**config.mk**
```make
export PLATFORM = ihp-sg13g2
export DESIGN_NAME = riscv_uart_tx_bridge
export DESIGN_NICKNAME = d
export VERILOG_FILES = /design/src/rtl/riscv_uart_tx_bridge.sv
export SDC_FILE = /design/constraint.sdc
export NUM_CORES = 1
export LEC_CHECK = 0
export BUFFER_PORTS_ARGS = -buffer_cell sg13g2_buf_2
export CAP_MARGIN = 20
export CELL_PAD_IN_SITES_DETAIL_PLACEMENT = 1
export CELL_PAD_IN_SITES_GLOBAL_PLACEMENT = 1
export CORE_UTILIZATION = 43
export CTS_CLUSTER_DIAMETER = 30
export DETAILED_ROUTE_END_ITERATION = 10
export GPL_ROUTABILITY_DRIVEN = 0
export PLACE_DENSITY_LB_ADDON = 0.1
export SLEW_MARGIN = 20
export SYNTH_ARGS = -nofsm -noshare
export SYNTH_HDL_FRONTEND = slang
export SYNTH_SLANG_ARGS = --single-unit
```
**constraint.sdc**
```tcl
create_clock -name clk -period 2.2 [get_ports clk]
set_input_delay 0.55 -clock clk [delete_from_list [all_inputs] [get_ports clk]]
set_output_delay 0.55 -clock clk [all_outputs]
set_load 0.01 [all_outputs]
```
**src/rtl/riscv_uart_tx_bridge.sv**
```systemverilog
// MMIO console byte sink: buffers core writes in a FIFO and serialises them as UART frames on tx.
// Optional macro UART_TX_PARITY_EN adds an even-parity bit (8E1); without it frames are 8N1.
module riscv_uart_tx_bridge #(
   parameter int CLKS_PER_BIT = 868,
   parameter int FIFO_DEPTH   = 16
) (
   input  logic                          clk,
   input  logic                          rst,
   input  logic                          io_valid,
   input  logic [7:0]                    io_data,
   output logic                          tx,
   output logic                          busy,
   output logic                          fifo_full,
   output logic [$clog2(FIFO_DEPTH):0]   fifo_count,
   output logic                          overflow
);

   localparam int AW = $clog2(FIFO_DEPTH);
   localparam int CW = AW + 1;
   localparam int BW = (CLKS_PER_BIT > 1) ? $clog2(CLKS_PER_BIT) : 1;
   localparam logic [BW-1:0] BAUD_LAST  = BW'(CLKS_PER_BIT - 1);
   localparam logic [CW-1:0] FULL_COUNT = CW'(FIFO_DEPTH);

   localparam logic [2:0] IDLE   = 3'd0;
   localparam logic [2:0] START  = 3'd1;
   localparam logic [2:0] DATA   = 3'd2;
`ifdef UART_TX_PARITY_EN
   localparam logic [2:0] PARITY = 3'd3;
`endif
   localparam logic [2:0] STOP   = 3'd4;

   logic [7:0]    mem [FIFO_DEPTH];
   logic [AW-1:0] rd_ptr;
   logic [AW-1:0] wr_ptr;
   logic [7:0]    head;
   logic          push;
   logic          pop;
   logic          has_data;
   logic          baud_last;

   logic [2:0]    state;
   logic [BW-1:0] baud;
   logic [2:0]    bit_cnt;
   logic [7:0]    shift;
`ifdef UART_TX_PARITY_EN
   logic          parity_bit;
`endif

   assign head      = mem[rd_ptr];
   assign has_data  = (fifo_count != '0);
   assign baud_last = (baud == BAUD_LAST);
   // The transmitter takes a byte when idle, or on the last stop-bit clock so frames abut.
   assign pop       = has_data && ((state == IDLE) || ((state == STOP) && baud_last));
   assign push      = io_valid && (!fifo_full || pop);
   assign fifo_full = (fifo_count == FULL_COUNT);
   assign busy      = (state != IDLE) || has_data;

   always_ff @(posedge clk) begin
      if (push) begin
         mem[wr_ptr] <= io_data;
      end
   end

   always_ff @(posedge clk or posedge rst) begin
      if (rst) begin
         rd_ptr     <= '0;
         wr_ptr     <= '0;
         fifo_count <= '0;
         overflow   <= 1'b0;
      end else begin
         if (push) begin
            wr_ptr <= wr_ptr + 1'b1;
         end
         if (pop) begin
            rd_ptr <= rd_ptr + 1'b1;
         end
         case ({push, pop})
            2'b10:   fifo_count <= fifo_count + 1'b1;
            2'b01:   fifo_count <= fifo_count - 1'b1;
            default: fifo_count <= fifo_count;
         endcase
         if (io_valid && !push) begin
            overflow <= 1'b1;
         end
      end
   end

   // tx is registered: each transition loads the level of the bit being entered.
   always_ff @(posedge clk or posedge rst) begin
      if (rst) begin
         state   <= IDLE;
         baud    <= '0;
         bit_cnt <= '0;
         shift   <= '0;
         tx      <= 1'b1;
`ifdef UART_TX_PARITY_EN
         parity_bit <= 1'b0;
`endif
      end else begin
         if ((state == IDLE) || baud_last) begin
            baud <= '0;
         end else begin
            baud <= baud + 1'b1;
         end
         if (pop) begin
            shift <= head;
`ifdef UART_TX_PARITY_EN
            parity_bit <= ^head;
`endif
         end
         case (state)
            IDLE: begin
               tx <= 1'b1;
               if (pop) begin
                  state <= START;
                  tx    <= 1'b0;
               end
            end
            START: begin
               if (baud_last) begin
                  state   <= DATA;
                  bit_cnt <= '0;
                  tx      <= shift[0];
               end
            end
            DATA: begin
               if (baud_last) begin
                  if (bit_cnt == 3'd7) begin
`ifdef UART_TX_PARITY_EN
                     state <= PARITY;
                     tx    <= parity_bit;
`else
                     state <= STOP;
                     tx    <= 1'b1;
`endif
                  end else begin
                     shift   <= {1'b0, shift[7:1]};
                     tx      <= shift[1];
                     bit_cnt <= bit_cnt + 1'b1;
                  end
               end
            end
`ifdef UART_TX_PARITY_EN
            PARITY: begin
               if (baud_last) begin
                  state <= STOP;
                  tx    <= 1'b1;
               end
            end
`endif
            STOP: begin
               if (baud_last) begin
                  if (pop) begin
                     state <= START;
                     tx    <= 1'b0;
                  end else begin
                     state <= IDLE;
                     tx    <= 1'b1;
                  end
               end
            end
            default: begin
               state <= IDLE;
               tx    <= 1'b1;
            end
         endcase
      end
   end

endmodule

```
==> impl_metrics.ini, run 1 <==
[run_status]
outcome = complete, but fails checks
violations = fanout limit

[floorplan]
num_tap_cells = 0
die_h_um = 221.4
core.rowCount = 48
io_pins = 20
core_area_sq_um = 33700
start_util_pct = 44.34
fp.dieW_um = 221.4
die-area_sq_um = 49030

[pwr]
p_leak_nw = 1073
power.internal_mw = 8.923
combPwrFrac_pct = 14.7
p_sw_share_pct = 18.92
p_switching_mw = 2.083
power.density_nw_per_um2 = 635.4
pwr-share-seq_pct = 56.5
vdd_drop_max_uv = 27580
clock_power_share_pct = 28.8

[clock_network]
clk_latency_ns = 0.38
clkTransAtPathRegs_ns = 0.03
cts-resized-gates = 0
clock_path_buffers = 3
cts_setup_buffers = 0
cts-root-buf = buf_8
cts_hold_buf = 0
numCtsBuffers = 49
cts_tree = done
clock_sinks = 167
cts.htree.levels = 5

[cells_and_area]
nets = 839
final_cells = 833
syn_to_final_growth_pct = 15.92
diodes = 0
post-route-util_pct = 51.39
fill_cells = 2021
drive_gt1_share_pct = 9.844

[worst_setup_path]
reg2reg_slack_ns = 0.24
slowest_delay_ns = 0.51
crit_type = reg2reg
r2r_start = baud[0]
startpoint_type = flop
r2r_cells = 6
endpoint_kind = flop
timing.rr.end = mem[1][6]
cp_slowest_cell = a221oi_1
crit_fanout = 8
worstPathRequired_ns = 2.44
arrival_ns = 2.20
crit_chain = and2_1 -> and4_1 -> a221oi_1 -> buf_2 -> or4_1 -> mux2_1

[sta]
slew_violations = 0
final-setup-viol-count = 0
rsz0062_at_grt = false
hold_viol_final = 0
tightestPinTransition_ns = 0.6081
fin_setup_tns_ns = 0
fmax_mhz = 511.4
drv_fanout = 1
whs_ns = 0.2869
layout_min_cycle_time_ns = 1.955
slew_headroom_pct = 75.75
fin_crit_sh_pct = 88.88
clock-skew-final_ns = 0.01219

[drt]
via_count = 5254
dr.first_iter.drc_count = 180
routedWlPerCell_um = 32.92
drt_first_pass_iters = 4
dr_wl_metal3_mm = 12.47
wl_mm = 27.42
metal4RoutedLength_um = 167
ant_nets = 0
wl_metal2_mm = 14.79
viasPerCell = 6.307
drc = 0

[global_routing]
antenna_found_initial = 0
overflow = 0
grt_max_degree = 17
grt_pass1_vias = 5915
grt_pass1_wl_mm = 42.93
track_usage_pct = 7.739

[logic_synthesis]
yosys.area.top_type_share_pct = 54.75
synth_cells = 643
ys_ff_latch = 167
synth_area_leaders = dfrbpq_1, mux2_1, mux4_1
yosysMostFrequentCell = dfrbpq_1
synth_cell_types = 35
yosysWarnings = 1
yosysSeqAreaShare_pct = 54.75
synth_common_cells = dfrbpq_1, mux2_1, buf_1
yosys.area.top_type = dfrbpq_1
ys.flop_type = dfrbpq_1
avgSynthCellArea_sq_um = 23.24
syn_area_sq_um = 14940

[placed_design]
dp_hpwl_mm = 19.95
io_buffer_count = 19
dp_cells = 777

[hold_path]
hp-start = overflow
hold_end = overflow
whs_path_depth = 1
hp-class = reg2reg

[flow_run]
drv_cap = 0
area by class of cell:
type	count	area, sq um	share of cell area [%]
tie cells	128	929.0	5.363
flip-flops and latches	167	8181	47.23
inverters	21	116.1	0.6704
clock buffers	49	1504	8.683
clock inverters	7	38.10	0.2200
repair buffers	80	624.2	3.603
multi-input cells	381	5929	34.23
per-stage QoR:
| stage | cell area (sq um) | power, mW | worst slack (ns) |
|---|---|---|---|
| 2_1_floorplan | 15870 | 7.396 | 0.7395 |
| 3_3_place_gp | 15780 | 7.769 | 0.3760 |
| 3_5_place_dp | 15780 | 7.861 | 0.2485 |
| 4_1_cts | 17320 | 11.07 | 0.2400 |
| 5_1_grt | 17320 | 11.45 | 0.07587 |
| 6_report | 17320 | 11.01 | 0.2445 |
placed cells by master (no fill, tap or decap), types with 7 or more instances in the layout:
cell type	count
buf_1	56
nand2_1	18
a22oi_1	18
and2_1	13
o21ai_1	11
tiehi	128
dfrbpq_1	167
mux4_1	32
inv_1	27
a221oi_1	17
nor2b_1	7
or3_1	8
buf_16	16
mux2_1	131
nand3_1	14
xor2_1	7
buf_8	33
nor3_1	8
nand2b_1	8
a21oi_1	10
nor2_1	26
nand4_1	10
buf_2	24
xnor2_1	12
state kept, by name (all words and copies together) (netlist names):
name,count
mem,128
baud,10
shift,8
fifo_count,5
rd_ptr,4
wr_ptr,4
bit_cnt,3
state,3
overflow,1
tx,1
layer usage:
metal / part of all wire [%] / vias to the layer above / global-route usage, %
Metal4: 0.61 / 0 / 0
Metal3: 45 / 38 / 12.71
Metal1: - / 2735 / -
Metal5: 0 / - / 0
Metal2: 54 / 2481 / 18.82
kinds of logic after synthesis:
group,Yosys count,share of synthesized area [%]
simple gates,142,9.447
compound gates,57,4.318
buf+inv,94,5.525
xor+xnor,19,1.846
flops,167,54.75
other cells,1,0.04857
mux,163,24.07
power groups by stage:
stage	Combinational [mW]	Sequential [mW]	Clock (mW)
finish	1.62	6.21	3.18
global route	1.78	6.31	3.36
CTS	1.64	6.23	3.21
detailed placement	1.61	6.25	0
global placement	1.57	6.20	0
floorplan	1.34	6.05	0
worst max-delay path by stage:
stage	slack, ns	end	cells past startpoint	startpoint
2_1_floorplan	0.74	mem[8][0]	7	io_valid
3_3_place_gp	0.38	mem[7][4]	7	state[1]
3_5_place_dp	0.25	mem[7][5]	7	baud[0]
4_1_cts	0.24	mem[7][5]	7	baud[0]
5_1_grt	0.08	mem[7][5]	7	state[1]
6_report	0.24	mem[1][6]	6	baud[0]
worst max-delay path, delay by kind of cell, from the launching register on:
family	cells	cell delay, ns
simple gates	3	0.61
compound gates	1	0.51
buf+inv	1	0.25
mux	1	0.24
flops	1	0.21
Note: power is estimated with default switching activity, not from simulation.
==> inputs of run 2 (changes only) <==
--- a/config.mk
+++ b/config.mk
@@ -5,6 +5,7 @@
 export SDC_FILE = /design/constraint.sdc
 export NUM_CORES = 1
 export LEC_CHECK = 0
+export ABC_AREA = 1
 export BUFFER_PORTS_ARGS = -buffer_cell sg13g2_buf_2
 export CAP_MARGIN = 20
 export CELL_PAD_IN_SITES_DETAIL_PLACEMENT = 1
==> run 2 against run 1 <==
Routed wire length increased by 7.3%. Register-to-register slack improved by 0.11 ns. Largest power group unchanged. Critical path type unchanged. Area after synthesis decreased by 3.8%. Utilization increased by 0.62 points. Critical path depth increased by 3. Sequential power increased by 3.7%. Critical endpoint is now shift[5]. Cell area decreased by 0.63%. The flow still finishes with violations (fanout limit). Via count increased by 23%. First-iteration DRC count decreased by 1.7%. Die area decreased by 3.2%. Cell count increased by 36%.
==> impl_metrics.ini, run 2 <==
[run_status]
violations = fanout limit
outcome = complete, but fails checks

[floorplan]
core_area_sq_um = 33090
num_tap_cells = 0
core.rowCount = 48
io_pins = 20
start_util_pct = 43.44
die_h_um = 217.8
fp.dieW_um = 217.8
die-area_sq_um = 47450

[clock_network]
clk_latency_ns = 0.37
cts-resized-gates = 0
cts_tree = done
clock_path_buffers = 3
cts.htree.levels = 5
clock_sinks = 167
cts-root-buf = buf_8
clkTransAtPathRegs_ns = 0.03
cts_setup_buffers = 0
numCtsBuffers = 49
cts_hold_buf = 0

[cells_and_area]
top_regs = mem (128), baud (10), shift (8)
final_cell_mix = nand2_1, dfrbpq_1, o21ai_1
diodes = 0
regMostFlops = mem
post-route-util_pct = 52.01
postLayoutCellArea_sq_um = 17210
multiInputGateArea_sq_um = 5427
largest_register_ffs = 128
drive_gt1_share_pct = 8.201
syn_to_final_growth_pct = 19.74
layout_commonest_cell = nand2_1
seq_area_sq_um = 8181
nets = 1140
fill_cells = 2255

[global_routing]
track_usage_pct = 8.472
grt_pass1_vias = 7009
overflow = 0
grt_pass1_wl_mm = 46.28
grt_max_degree = 17
antenna_found_initial = 0

[hold_path]
hp-class = reg2reg

[logic_synthesis]
yosysWarnings = 1
yosys.area.top_type = dfrbpq_1
yosys.area.top_type_share_pct = 56.91
synth_cells = 896
ys.flop_type = dfrbpq_1
avgSynthCellArea_sq_um = 16.04
ys_ff_latch = 167
syn_area_sq_um = 14380
synth_cell_types = 28
synth_area_leaders = dfrbpq_1, nand2_1, o21ai_1
yosysSeqAreaShare_pct = 56.91
synth_common_cells = nand2_1, dfrbpq_1, o21ai_1
yosysMostFrequentCell = nand2_1

[drt]
wl_metal2_mm = 15.44
via_count = 6483
ant_nets = 0
dr.first_iter.drc_count = 177
drt_first_pass_iters = 4
routedWlPerCell_um = 25.95
metal4RoutedLength_um = 389
drc = 0
wl_mm = 29.43
viasPerCell = 5.717
dr_wl_metal3_mm = 13.60

[pwr]
vdd_drop_max_uv = 9671
power.density_nw_per_um2 = 737.2
p_leak_nw = 980.5

[flow_run]
drv_cap = 0

[worst_setup_path]
worstPathRequired_ns = 2.44
crit_type = reg2reg
startpoint_type = flop
reg2reg_slack_ns = 0.36
crit_fanout = 8
endpoint_kind = flop
arrival_ns = 2.08

[sta]
slew_headroom_pct = 85.90
hold_viol_final = 0
fin_setup_tns_ns = 0
fmax_mhz = 542.6
rsz0062_at_grt = false
tightestPinTransition_ns = 0.3535
whs_ns = 0.2763
final-setup-viol-count = 0
clock-skew-final_ns = 0.005427
drv_fanout = 1
slew_violations = 0
layout_min_cycle_time_ns = 1.843
fin_crit_sh_pct = 83.77

[placed_design]
postPlaceCellArea_sq_um = 15670
io_buffer_count = 19
dp_hpwl_mm = 22.27
==> run 2: changes by cell type after synthesis, moves of 35 or more <==
cell,previous run,this run
mux2_1,131,0
a21oi_1,10,45
o21ai_1,11,142
nand2b_1,8,60
nand3_1,14,68
nand2_1,18,179
==> run 2: cell families (layout without fill, tap and decap cells) <==
kind of cell	Yosys count	in the layout	synth area share (%)
flops	167	167	56.91
compound gates	219	219	14.27
other cells	1	128	0.05049
xor+xnor	10	10	1.010
simple gates	391	391	22.47
buf+inv	108	219	5.289
==> run 2: path summary, 6_finish.rpt <==
check	from	endpoint	cells past startpoint
min in group asynchronous	rst	fifo_count[2]	2
hold reg to reg	overflow	overflow	2
max in group asynchronous	rst	bit_cnt[0]	4
setup reg to reg	rd_ptr[1]	shift[5]	9
hold / removal	overflow	overflow	2
setup / recovery	rd_ptr[1]	shift[5]	9
==> run 2: metal layers <==
metal / up-vias / track usage, % / part of all wire, %
Metal5: - / 0 / 0
Metal4: 0 / 0.1671 / 1.3
Metal3: 39 / 13.93 / 46
Metal2: 2963 / 20.47 / 52
Metal1: 3481 / - / -
==> run 2: worst max-delay path: stages, from the launching register on <==
cell and delay (ns):
dfrbpq_1 0.29, inv_1 0.18, nor2_1 0.28, buf_1 0.26, buf_1 0.15, a22oi_1 0.10, nand3_1 0.06, a21oi_1 0.12
or3_1 0.17, a22oi_1 0.09
==> run 2: power by group <==
part / switching, mW / internal [mW]
combinational: 1.90 / 1.17
sequential: 0.485 / 5.95
clock: 1.01 / 2.17
==> run 2: area by class of cell <==
| type | instances | area share, % |
|---|---|---|
| Multi-Input combinational cell | 620 | 31.53 |
| Clock inverter | 7 | 0.2214 |
| Timing Repair Buffer | 110 | 4.870 |
| Clock buffer | 49 | 8.738 |
| Sequential cell | 167 | 47.53 |
| Inverter | 53 | 1.718 |
| Tie cell | 128 | 5.397 |
==> run 2: metrics by stage <==
stage	setup WS (ns)	total power, mW	instances
6_report	0.3572	12.69	1134
5_1_grt	0.2207	13.41	1134
4_1_cts	0.3507	12.77	1134
3_5_place_dp	0.3395	9.574	1078
3_3_place_gp	0.3940	9.481	1078
2_1_floorplan	0.7635	8.517	1023
